### src/rtl/hires_blit_ctrl.sv
// Port-A sequencer for the hi-res graphics RAM: arbitrates Z80 byte accesses
// against a FILL / INVERT rectangle engine, Z80 taking any free slot first.
module hires_blit_ctrl (
    input  logic        clk,
    input  logic        srst,
    input  logic        cmd_valid,
    output logic        cmd_ready,
    input  logic        cmd_op,
    input  logic [6:0]  cmd_x0,
    input  logic [7:0]  cmd_y0,
    input  logic [6:0]  cmd_w,
    input  logic [7:0]  cmd_h,
    input  logic [7:0]  cmd_data,
    output logic        busy,
    output logic        done,
    input  logic        z80_req,
    input  logic        z80_we,
    input  logic [14:0] z80_addr,
    input  logic [7:0]  z80_din,
    output logic        z80_ack,
    output logic [7:0]  z80_dout,
    output logic        ram_ce,
    output logic        ram_we,
    output logic [14:0] ram_addr,
    output logic [7:0]  ram_din,
    output logic        ram_oce,
    input  logic [7:0]  ram_dout
);

    typedef enum logic [2:0] {
        S_IDLE    = 3'd0,
        S_FILL_WR = 3'd1,
        S_INV_RD  = 3'd2,
        S_INV_W1  = 3'd3,
        S_INV_W2  = 3'd4,
        S_INV_WR  = 3'd5,
        S_DONE    = 3'd6
    } state_t;

    state_t      state_r, state_s;
    logic [6:0]  x0_r, x_r, w_r, col_r;
    logic [7:0]  y_r, h_r, row_r, data_r, cap_r, dout_r;
    logic        z_wr_p1_r, rd_p1_r, rd_p2_r, own_p1_r, own_p2_r;

    logic        z80_busy_s, z80_grant_s, eng_want_s, eng_wr_s, eng_go_s;
    logic        last_col_s, last_row_s, z80_rd_ret_s;

    // Slot arbitration: a Z80 request with nothing of its own in flight owns the slot.
    always_comb begin
        z80_busy_s   = z_wr_p1_r | (rd_p1_r & own_p1_r) | (rd_p2_r & own_p2_r);
        z80_grant_s  = z80_req & ~z80_busy_s & ~srst;
        eng_wr_s     = (state_r == S_FILL_WR) || (state_r == S_INV_WR);
        eng_want_s   = eng_wr_s || (state_r == S_INV_RD);
        eng_go_s     = eng_want_s & ~z80_grant_s & ~srst;
        last_col_s   = (col_r == (w_r - 7'd1));
        last_row_s   = (row_r == (h_r - 8'd1));
        z80_rd_ret_s = rd_p2_r & own_p2_r;
    end

    // RAM port drive for whichever requester owns this slot.
    always_comb begin
        ram_ce   = 1'b0;
        ram_we   = 1'b0;
        ram_addr = {x_r, y_r};
        ram_din  = data_r;
        if (z80_grant_s) begin
            ram_ce   = 1'b1;
            ram_we   = z80_we;
            ram_addr = z80_addr;
            ram_din  = z80_din;
        end else if (eng_go_s) begin
            ram_ce   = 1'b1;
            ram_we   = eng_wr_s;
            ram_addr = {x_r, y_r};
            ram_din  = (state_r == S_INV_WR) ? (cap_r ^ 8'hFF) : data_r;
        end else begin
            ram_ce   = 1'b0;
        end
    end

    // Engine next-state.
    always_comb begin
        state_s = state_r;
        case (state_r)
            S_IDLE: begin
                if (cmd_valid) begin
                    if ((cmd_w == 7'd0) || (cmd_h == 8'd0)) begin
                        state_s = S_DONE;
                    end else if (cmd_op) begin
                        state_s = S_INV_RD;
                    end else begin
                        state_s = S_FILL_WR;
                    end
                end else begin
                    state_s = S_IDLE;
                end
            end
            S_FILL_WR: begin
                if (eng_go_s && last_col_s && last_row_s) begin
                    state_s = S_DONE;
                end else begin
                    state_s = S_FILL_WR;
                end
            end
            S_INV_RD: begin
                if (eng_go_s) begin
                    state_s = S_INV_W1;
                end else begin
                    state_s = S_INV_RD;
                end
            end
            S_INV_W1: state_s = S_INV_W2;
            S_INV_W2: state_s = S_INV_WR;
            S_INV_WR: begin
                if (eng_go_s) begin
                    state_s = (last_col_s && last_row_s) ? S_DONE : S_INV_RD;
                end else begin
                    state_s = S_INV_WR;
                end
            end
            S_DONE:  state_s = S_IDLE;
            default: state_s = S_IDLE;
        endcase
    end

    // Engine registers, rectangle walk and read-return pipeline with owner tag.
    always_ff @(posedge clk) begin
        if (srst) begin
            state_r   <= S_IDLE;
            x0_r      <= 7'd0;
            x_r       <= 7'd0;
            w_r       <= 7'd0;
            col_r     <= 7'd0;
            y_r       <= 8'd0;
            h_r       <= 8'd0;
            row_r     <= 8'd0;
            data_r    <= 8'd0;
            cap_r     <= 8'd0;
            dout_r    <= 8'd0;
            z_wr_p1_r <= 1'b0;
            rd_p1_r   <= 1'b0;
            rd_p2_r   <= 1'b0;
            own_p1_r  <= 1'b0;
            own_p2_r  <= 1'b0;
        end else begin
            state_r <= state_s;
            if ((state_r == S_IDLE) && cmd_valid) begin
                x0_r   <= cmd_x0;
                x_r    <= cmd_x0;
                y_r    <= cmd_y0;
                w_r    <= cmd_w;
                h_r    <= cmd_h;
                data_r <= cmd_data;
                col_r  <= 7'd0;
                row_r  <= 8'd0;
            end else if (eng_go_s && eng_wr_s) begin
                if (last_col_s) begin
                    col_r <= 7'd0;
                    x_r   <= x0_r;
                    y_r   <= y_r + 8'd1;
                    row_r <= row_r + 8'd1;
                end else begin
                    col_r <= col_r + 7'd1;
                    x_r   <= x_r + 7'd1;
                end
            end else begin
                col_r <= col_r;
            end
            if ((state_r == S_INV_W2) && rd_p2_r && !own_p2_r) begin
                cap_r <= ram_dout;
            end
            if (z80_rd_ret_s) begin
                dout_r <= ram_dout;
            end
            z_wr_p1_r <= z80_grant_s & z80_we;
            rd_p1_r   <= ram_ce & ~ram_we;
            own_p1_r  <= z80_grant_s;
            rd_p2_r   <= rd_p1_r;
            own_p2_r  <= own_p1_r;
        end
    end

    assign cmd_ready = (state_r == S_IDLE);
    assign busy      = (state_r != S_IDLE);
    assign done      = (state_r == S_DONE);
    assign ram_oce   = rd_p1_r;
    assign z80_ack   = z_wr_p1_r | z80_rd_ret_s;
    // Read data is forwarded straight from the RAM on the ack cycle, then held.
    assign z80_dout  = z80_rd_ret_s ? ram_dout : dout_r;

endmodule

### config.mk
export PLATFORM = ihp-sg13g2
export DESIGN_NAME = hires_blit_ctrl
export DESIGN_NICKNAME = d
export VERILOG_FILES = /design/src/rtl/hires_blit_ctrl.sv
export SDC_FILE = /design/constraint.sdc
export NUM_CORES = 1
export LEC_CHECK = 0
export ABC_AREA = 1
export BUFFER_PORTS_ARGS = -buffer_cell sg13g2_buf_2
export CAP_MARGIN = 20
export CORE_AREA = 18 18 163 130
export CTS_CLUSTER_DIAMETER = 40
export CTS_CLUSTER_SIZE = 5
export DETAILED_ROUTE_END_ITERATION = 7
export DIE_AREA = 0 0 181 148
export PLACE_DENSITY = 0.94
export SLEW_MARGIN = 20
export SYNTH_ARGS = -nofsm -noshare
export SYNTH_HDL_FRONTEND = slang
export SYNTH_SLANG_ARGS = --single-unit
### constraint.sdc
create_clock -name clk -period 2.2 [get_ports clk]
set_clock_uncertainty 0.05 [all_clocks]
set_input_delay 0.22 -clock clk [delete_from_list [all_inputs] [get_ports clk]]
set_output_delay 0.22 -clock clk [all_outputs]
set_load 0.1 [all_outputs]
======== After elaboration in Yosys (flattened, before gate mapping) ========
Index checks and enable logic that the tools add are counted.
storage, ports and cells
  flip-flop bits (word level) ............. 84
  bits of input ports ..................... 75
  word-level logic and storage cells ...... 90
  output and inout bits ................... 38
cells by class
  bitwise operators ....................... 16
  $add $sub $neg .......................... 6
  reductions and logical operators ........ 20
  muxes and demuxes ....................... 24
  equal/unequal tests ..................... 8
operator list
  operator                                                             count
  8-bit 2-to-1 mux                                                     7
  7-bit 2-to-1 mux                                                     4
  3-bit one-hot mux with 6 select lines                                1
  8-bit by 1-bit adder with 8-bit output (second input constant)       2
  15-bit 2-to-1 mux                                                    1
  3-bit 2-to-1 mux                                                     5
  7-bit by 1-bit adder with 7-bit output (second input constant)       2
  3-bit == test (second input constant)                                3
  1-bit AND                                                            8
  8-bit == test                                                        1
  8-bit zero test                                                      1
  8-bit NOT                                                            1
  8-bit by 1-bit subtractor with 8-bit output (second input constant)  1
  7-bit == test                                                        1
  1-bit logical AND                                                    7
  7-bit zero test                                                      1
  7-bit by 1-bit subtractor with 7-bit output (second input constant)  1
  3-bit by 2-bit == test with 1-bit output (second input constant)     2
  1-bit 2-to-1 mux                                                     5
  1-bit NOT                                                            4
  2-bit AND reduction                                                  2
  2-bit nonzero test                                                   2
  3-bit by 1-bit == test with 1-bit output (second input constant)     1
  3-bit zero test                                                      1
  6 further kinds                                                      10

======== Logic depth before layout (Yosys ltp) ========
Gate-level depths: netlist (run 1).
  depth after elaboration ................. 13
  mapped depth ............................ 14
  depth with buffers taken out ............ 13

======== Least setup slack after synthesis (run 1) ========
OpenSTA, ideal clock, no wires.
  kind .................................... flip-flop to output port
  start ................................... register own_p2_r
  end ..................................... output port ram_din[6]
  cell stages (with the launch flop) ...... 9
  arrival ................................. 2,074 ps
  required time ........................... 1,930 ps
  slack ................................... -144 ps
  path buffers ............................ 3
  cell sequence ........................... dfrbpq_1 nand2_1 buf_4 nand2b_1 nor2_2 buf_1 buf_1 a21oi_1 a22oi_1
between the ends
  word-level cells in the longest chain between the ends .. 10
RTL lines
  what                       line  source
  start: declaration         43    logic z_wr_p1_r, rd_p1_r, rd_p2_r, own_p1_r, own_p2_r;
  start signal: assignment   179   own_p2_r <= own_p1_r;
  1-bit AND *                50    z80_busy_s = z_wr_p1_r | (rd_p1_r & own_p1_r) | (rd_p2_r & own_p2_r);
  1-bit bitwise OR *         50
  1-bit NOT *                51    z80_grant_s = z80_req & ~z80_busy_s & ~srst;
  1-bit AND * (2 in series)  51
  1-bit NOT                  54    eng_go_s = eng_want_s & ~z80_grant_s & ~srst;
  1-bit AND (2 in series)    54
  8-bit 2-to-1 mux           71    end else if (eng_go_s) begin
  8-bit 2-to-1 mux *         66    if (z80_grant_s) begin
  end: declaration           25    output logic [7:0] ram_din,
Every way passes the cells marked *; elsewhere a longest branch is shown, timed or not.

======== Worst setup path in the final report (run 1) ========
  start ................................... register state_r[1]
  end ..................................... output port ram_din[3]
between the ends
  word-level cells in the longest chain between the ends .. 7
  elaborated cells between the ends (all ways) .. 10
  those cells by class .................... 3 x eq/ne; 3 x mux; 2 x bitwise; 2 x reduce/logical
RTL lines
  what                                                                              line    source
  start: declaration                                                                40      state_t state_r, state_s;
  start signal: assignment                                                          146     state_r <= state_s;
  3-bit by 1-bit == test with 1-bit output / 3-bit == test (equally long branches)  52, 75
  1-bit logical OR                                                                  52      eng_wr_s = (state_r == S_FILL_WR) || (state_r == S_INV_WR);
  1-bit logical OR                                                                  53      eng_want_s = eng_wr_s || (state_r == S_INV_RD);
  1-bit AND (2 in series)                                                           54
  8-bit 2-to-1 mux *                                                                71
  8-bit 2-to-1 mux *                                                                66
Marked as above.

==> results of run 1 <==
logic make-up after synthesis:
| logic type | Yosys count | synth area share (%) |
|---|---|---|
| DFF | 84 | 45.9 |
| buffers and inverters | 108 | 7.83 |
| AOI/OAI and AO/OA | 154 | 15.8 |
| muxes | 10 | 2.02 |
| and+or+nand+nor | 270 | 25.1 |
| xor gates and xnor gates | 21 | 3.40 |
| other | 1 | 0.0809 |
routing by layer:
layer   global-route usage [%]  up-vias
Metal4                   0.602        2
Metal3                    15.7      261
Metal2                    29.3     2335
Metal1                       -     2579
Metal5                       0        -
layout by cell type, fill, tap and decap left out, types with 2 or more instances in the layout:
| cell | count |
|---|---|
| nor2_1 | 44 |
| buf_1 | 39 |
| tiehi | 84 |
| mux2_1 | 10 |
| nor4_1 | 5 |
| xnor2_1 | 17 |
| buf_16 | 34 |
| nand4_1 | 3 |
| dfrbpq_1 | 84 |
| nor3_1 | 24 |
| nand2_2 | 8 |
| nand2_1 | 103 |
| nor3_2 | 2 |
| nand3_1 | 49 |
| nand2b_1 | 12 |
| nor2b_1 | 7 |
| xor2_1 | 4 |
| o21ai_1 | 58 |
| a22oi_1 | 9 |
| buf_2 | 96 |
| inv_1 | 85 |
| nor2_2 | 10 |
| inv_2 | 3 |
| a21oi_1 | 86 |
path summary, 6_finish.rpt:
| kind | depth (start not counted) | slack, ns | to |
|---|---|---|---|
| max | 12 | 0.1 | ram_din[3] |
| max reg2reg | 12 | 0.21 | row_r[5] |
| min | 2 | 0.05 | dout_r[7] |
| min reg2reg | 2 | 0.24 | row_r[3] |
stage by stage:
step	setup WS [ns]	instance area, µm²	instances
after CTS	0.0320	12100	883
after detailed placement	0.228	11300	854
final	0.0983	12100	883
after global placement	0.256	11300	854
after floorplan	-0.0731	9600	731
after global routing	0.000697	12100	883
cell type report:
cell class                      count  area (µm²)  area share [%]
Multi-Input combinational cell    455        4160            34.3
Sequential cell                    84        4120            34.0
Timing Repair Buffer              154        1980            16.4
Clock buffer                       17         749            6.19
Tie cell                           84         610            5.03
Inverter                           77         430            3.55
Clock inverter                     12        65.3           0.539
state kept, by name (all words and copies together), names as in the netlist:
register / flops
cap_r: 8
col_r: 7
data_r: 8
dout_r: 8
h_r: 8
own_p1_r: 1
own_p2_r: 1
ram_oce: 1
rd_p2_r: 1
row_r: 8
state_r: 3
w_r: 7
x0_r: 7
x_r: 7
y_r: 8
z_wr_p1_r: 1
power by group through the flow:
stage	Clock, mW	Sequential (mW)	Combinational (mW)
2_1_floorplan	0	2.26	0.599
3_3_place_gp	0	2.26	0.937
3_5_place_dp	0	2.27	0.955
4_1_cts	1.64	2.25	0.974
5_1_grt	1.70	2.26	1.05
6_report	1.63	2.25	0.985
==> results.md, run 1 <==
- Placer Congestion: 0.588
- CTS Root Cell: buf_8
- Fillers: 612
- DRC: 0
- Sequential share of power: between 40% and 50%
- Register area share after synthesis: about 46%
- Nets@finish: ~950
- CTS sink count: 84
- Largest net degree at the start of global routing: 17
- Worst r2r src: state_r[1]
- Area growth syn-to-layout: 35.0%
- Pins over their fanout limit: 1
- Clock transition at path regs: roughly 0.03 ns
- Failing checks: fanout limit
- #FFs+latches synth: 84
- Final hold violations: 0
- PwrDens: ~400 nW/µm²
- I/O pin cnt: ~110
- Tap cells: 0
- Ratio of cells with drive above 1 in the final layout: approximately 18%
- Total gr overflow: 0
- Detailed Route Iter0 Violations: approximately 440
- Drt pass-1 iters: 5
- Hold crit path type: primary input to flop
- Status: complete, but fails checks
- Final core utilization: approximately three quarters
- First-pass GRT wire length: 33.9 mm
- Routed wl Metal3: about 8.9 mm
- Row count: 29
- CTS tree: built
- Syn avg cell area: approximately 14 µm²
- Most frequent cell after synthesis: nand2_1
- Synth cell count leaders: nand2_1 (104), a21oi_1 (87), dfrbpq_1 (84)
- Min-delay src: srst
- DR WL Metal4: ~1.7 mm
- Postcts setup bufs: 0
- Largest area contributor in the synthesized netlist: dfrbpq_1
- Worst skew pair latency: 0.30 ns
- Leakage power: 344 nW
- Max Clock Freq: between 0.4 and 0.5 GHz
- Top cell type's share of synthesized area: between 40 and 50%
- # H-tree levels: 4
- CP max-delay cell: dfrbpq_1
- Combinational power share: 20.2%
- Antenna cells: 0
- Period utilization: 95.5%
- DR vias/cell: between 5 and 6
- Buf/Inv on CP: 4
- Setup CP Type: flop to output pin
- Core area: approximately 16,000 µm²
- VDD IR max: around 11,000 µV
- Max-slew violations: 0
- Die Y: ~150 µm
- Synth top area cells: dfrbpq_1 (46%), a21oi_1 (8.8%), nand2_1 (8.4%)
- Post-CTS sizing: 0
- Worst setup SP type: flop
- Crit-path leading delay family: simple AND/OR/NAND/NOR gates
- Worst path most repeated cell: nand2_2
- Sw Share: between 20 and 25%
- Synth cell types: 28
- Switching power: 1.19 mW
- Drt wl/cell: 24.5 µm
- Final antenna-violating net count: 0
- DIE AREA: 26,800 µm²
- All-Layer GR Usage: between 10% and 20%
- Cell chain of the critical path: inv_2, nand2_1, nand2_2, nand2_2, nor2_2, nand2_2, nor2_2, inv_4, buf_1, a21oi_1, a22oi_1, buf_16
- Max incr delay on CP: between 0.2 and 0.25 ns
- CP required: between 1.5 and 2 ns
- Clock power share: around 34%
- CP startpoint: state_r[1]
- Worst path arrival time: roughly 1.8 ns
- Mapped cell area: ~9000 µm²
- Post-synth top flop: dfrbpq_1
- Tmin final: ~2.1 ns
- Wire length on Metal2: around 11 mm
- Mapped Cells: 648
- Min Hold Slack: 0.0500 ns
- Unrepaired setup endpoints after global routing: false
- Final setup viols: 0
- Setup TNS Final: 0 ns
- HPWL reported at the end of detailed placement: 15.8 mm
- CTS Buf Count: 17
- Cts hold-fix bufs: 0
- Final Power: just under 5 mW
- # Max-Cap Violations: 0
- Final wirelength: 21.6 mm
- Element type at the critical path end: output pin
- Die X: approximately 180 µm
- Top Metal Used: Metal5
- Buffers on Ports: around 110
- Initial Utilization: roughly 57%
- Internal power: ~3.7 mW
- CTS Buffer Depth: 2
- Slew HR: between 80% and 90%
- Initial antenna violation count: 0
- Vias in the first global route: 5,084
- Worst Tran Pin Value: 0.367 ns
- Yosys Warn Count: 1
- Detailed-route via count: ~5,200
- Crit-path max FO: 6
Power figures use the tool's default switching activity.
==> inputs of run 2 (changes only) <==
--- a/config.mk
+++ b/config.mk
@@ -5,15 +5,14 @@
 export SDC_FILE = /design/constraint.sdc
 export NUM_CORES = 1
 export LEC_CHECK = 0
-export ABC_AREA = 1
 export BUFFER_PORTS_ARGS = -buffer_cell sg13g2_buf_2
 export CAP_MARGIN = 20
-export CORE_AREA = 18 18 163 130
+export CORE_AREA = 18 18 167 133
 export CTS_CLUSTER_DIAMETER = 40
 export CTS_CLUSTER_SIZE = 5
 export DETAILED_ROUTE_END_ITERATION = 7
-export DIE_AREA = 0 0 181 148
-export PLACE_DENSITY = 0.94
+export DIE_AREA = 0 0 185 151
+export PLACE_DENSITY = 0.93
 export SLEW_MARGIN = 20
 export SYNTH_ARGS = -nofsm -noshare
 export SYNTH_HDL_FRONTEND = slang
==> run 2 against run 1 <==
Effect of this change: the flow still finishes with violations (fanout limit); clock power about the same; die area increased by 4.3%; register-to-register slack got worse by 0.04 ns; setup slack improved by 0.068 ns; hold slack got worse by 0.0028 ns; global-route usage increased by 1.8 points; cell area increased by 4.5%; routed wire length increased by 22%; maximum frequency increased by 3.4%; via count increased by 12%; non-clock buffer count increased by 12.
==> results.md, run 2 <==
- Status: complete, but fails checks
- Failing checks: fanout limit
- Tap cells: 0 (unchanged)
- Most frequent cell after synthesis: nand2_1
- Final antenna-violating net count: 0 (unchanged)
- Design area: 12,700 µm² (+4.5%)
- Unrepaired setup endpoints after global routing: false
- Placer Congestion: 0.569 (-3.2%)
- Total gr overflow: 0 (unchanged)
- Final setup viols: 0 (unchanged)
- I/O pin cnt: 113 (unchanged)
- Final WS setup: 0.167 ns (+0.0683 ns)
- Syn avg cell area: 15.3 µm² (+10%)
- CP startpoint: w_r[1]
- CTS tree: built
- Yosys Warn Count: 1 (unchanged)
- Ratio of cells with drive above 1 in the final layout: 17.5% (-0.27 points)
- Final wirelength: 26.3 mm (+22%)
- Min Hold Slack: 0.0472 ns (-0.00279 ns)
- Tmin final: 2.03 ns (-0.0683 ns)
- Initial Utilization: 56.4% (-0.27 points)
- Fillers: 619 (+1.1%)
- Die Y: 151 µm (+2.0%)
- # Max-Cap Violations: 0 (unchanged)
- Leakage power: 383 nW (+12%)
- Clock transition at path regs: 0.03 ns (about the same)
- DRC: 0 (unchanged)
- Largest area contributor in the synthesized netlist: dfrbpq_1
- Crit-path max FO: 8 (+2)
- CTS Buffer Depth: 2 (unchanged)
- Max-slew violations: 0 (unchanged)
- Mapped Cells: 620 (-4.3%)
- VDD IR max: 4680 µV (-56%)
- HPWL reported at the end of detailed placement: 17.1 mm (+8.2%)
- Register area share after synthesis: 43.4% (-2.5 points)
- Period utilization: 92.4% (-3.1 points)
- Final hold violations: 0 (unchanged)
- Worst r2r src: w_r[1]
- Max incr delay on CP: 0.27 ns (+0.04 ns)
- CP required: 2.31 ns (+0.38 ns)
- Vias in the first global route: 5,501 (+8.2%)
- CTS Buf Count: 17 (unchanged)
- CTS sink count: 84 (unchanged)
- Initial antenna violation count: 0 (unchanged)
- All-Layer GR Usage: 12.7% (+1.8 points)
- Area growth syn-to-layout: 33.5%
- Synth cell types: 41 (+46%)
- Worst Tran Pin Value: 0.429 ns (+0.0618 ns)
- Worst setup SP type: flop
- Pins over their fanout limit: 1 (unchanged)
- # H-tree levels: 4 (unchanged)
- Setup TNS Final: 0 ns (unchanged)
- Min-delay src: cmd_data[5]
- Row count: 30 (+3.4%)
- DIE AREA: 27,900 µm² (+4.3%)
- Worst path arrival time: 2.14 ns (+0.31 ns)
- Element type at the critical path end: flop
- Final Power: 5.20 mW (+6.9%)
- Post-Place Worst Slack: 0.387 ns (+0.159 ns)
- CTS Root Cell: buf_8
- Buffers on Ports: 112 (unchanged)
- Antenna cells: 0 (unchanged)
- #FFs+latches synth: 84 (unchanged)
- Cell chain of the critical path: buf_1, nor4_1, a221oi_1, nor3_2, or4_1, buf_1, buf_1, o21ai_1, a21oi_1
- First-pass GRT wire length: 40.1 mm (+18%)
- Mapped cell area: 9480 µm² (+5.7%)
- PwrDens: 411 nW/µm² (+2.3%)
- Hold crit path type: primary input to flop
- Detailed Route Iter0 Violations: 901 (+100%)
- Drt pass-1 iters: 5 (unchanged)
- Top cell type's share of synthesized area: 43.4% (-2.5 points)
- Setup CP Type: flop to flop
- Worst skew pair latency: 0.30 ns (about the same)
- Placed insts: 819 (-4.1%)
- Most frequent cells in the layout: nand2_1 (108), buf_2 (89), dfrbpq_1 (84), tiehi (84), a21oi_1 (58)
- Max Clock Freq: 0.492 GHz (+3.4%)
- Reg2reg setup slack: 0.17 ns (-0.04 ns)
- Drt wl/cell: 30.9 µm (+26%)
- Die X: 185 µm (+2.2%)
- DR vias/cell: 6.83 (+17%)
- Post-route insts no fill: 851 (-3.6%)
- Nets@finish: 916 (-3.4%)
- Final core utilization: 75.3% (-1.2 points)
- Detailed-route via count: 5,816 (+12%)
- Largest net degree at the start of global routing: 17 (unchanged)
- Synth top area cells: dfrbpq_1 (43%), nand2_1 (8.3%), mux2_1 (6.9%)
- Core area: 16,800 µm² (+6.2%)
- Most common cell after layout, fill and taps aside: nand2_1
- Post-synth top flop: dfrbpq_1
- Post-placement cell area: 11,800 µm² (+4.7%)
- Worst path most repeated cell: buf_1
- CP max-delay cell: nor4_1
- Synth cell count leaders: nand2_1 (108), dfrbpq_1 (84), a21oi_1 (58)
- Slew HR: 82.9% (-2.5 points)
-- run 2: metal layers --
metal	vias to the layer above	wire, µm	GRT usage [%]
Metal1	2574	-	-
Metal2	2714	12400	33.4
Metal3	507	10700	17.9
Metal4	21	3100	1.86
Metal5	-	91	0
-- run 2: what timing repair did --
action | CTS | global route
endpoints found under the setup margin | 0 | 9
gates resized for setup | 0 | 0
hold buffers | 0 | 0
setup buffers | 0 | 3
-- run 2: cell families after synthesis --
logic type | count (synthesis) | synth area share, %
simple gates | 285 | 27.2
compound gates | 121 | 12.5
flops | 84 | 43.4
buf+inv | 75 | 7.21
mux | 37 | 7.10
xor+xnor | 17 | 2.60
other cells | 1 | 0.0765
-- run 2: report_power, final --
part           internal (mW)  switching (mW)
logic                  0.501           0.765
registers               2.23          0.0801
clock network           1.10           0.526
total                   3.83            1.37
-- run 2: final cells by class --
type	instances	area, µm²	share of cell area (%)
clock buffers	17	749	5.92
clock inverters	12	65.3	0.516
inverters	28	158	1.25
multi-input cells	460	4680	36.9
flip-flops and latches	84	4120	32.5
tie cells	84	610	4.82
repair buffers	166	2290	18.1
-- run 2: critical path, delay by kind of cell, from the launching register on --
kind / cells / cell delay, ns
simple gates: 3 / 0.68
buf+inv: 3 / 0.59
compound gates: 3 / 0.38
flops: 1 / 0.18
-- run 2: worst paths after layout --
check	to	depth (start not counted)
min	data_r[5]	3
max	col_r[2]	9
min reg2reg	own_p2_r	1
max reg2reg	col_r[2]	9
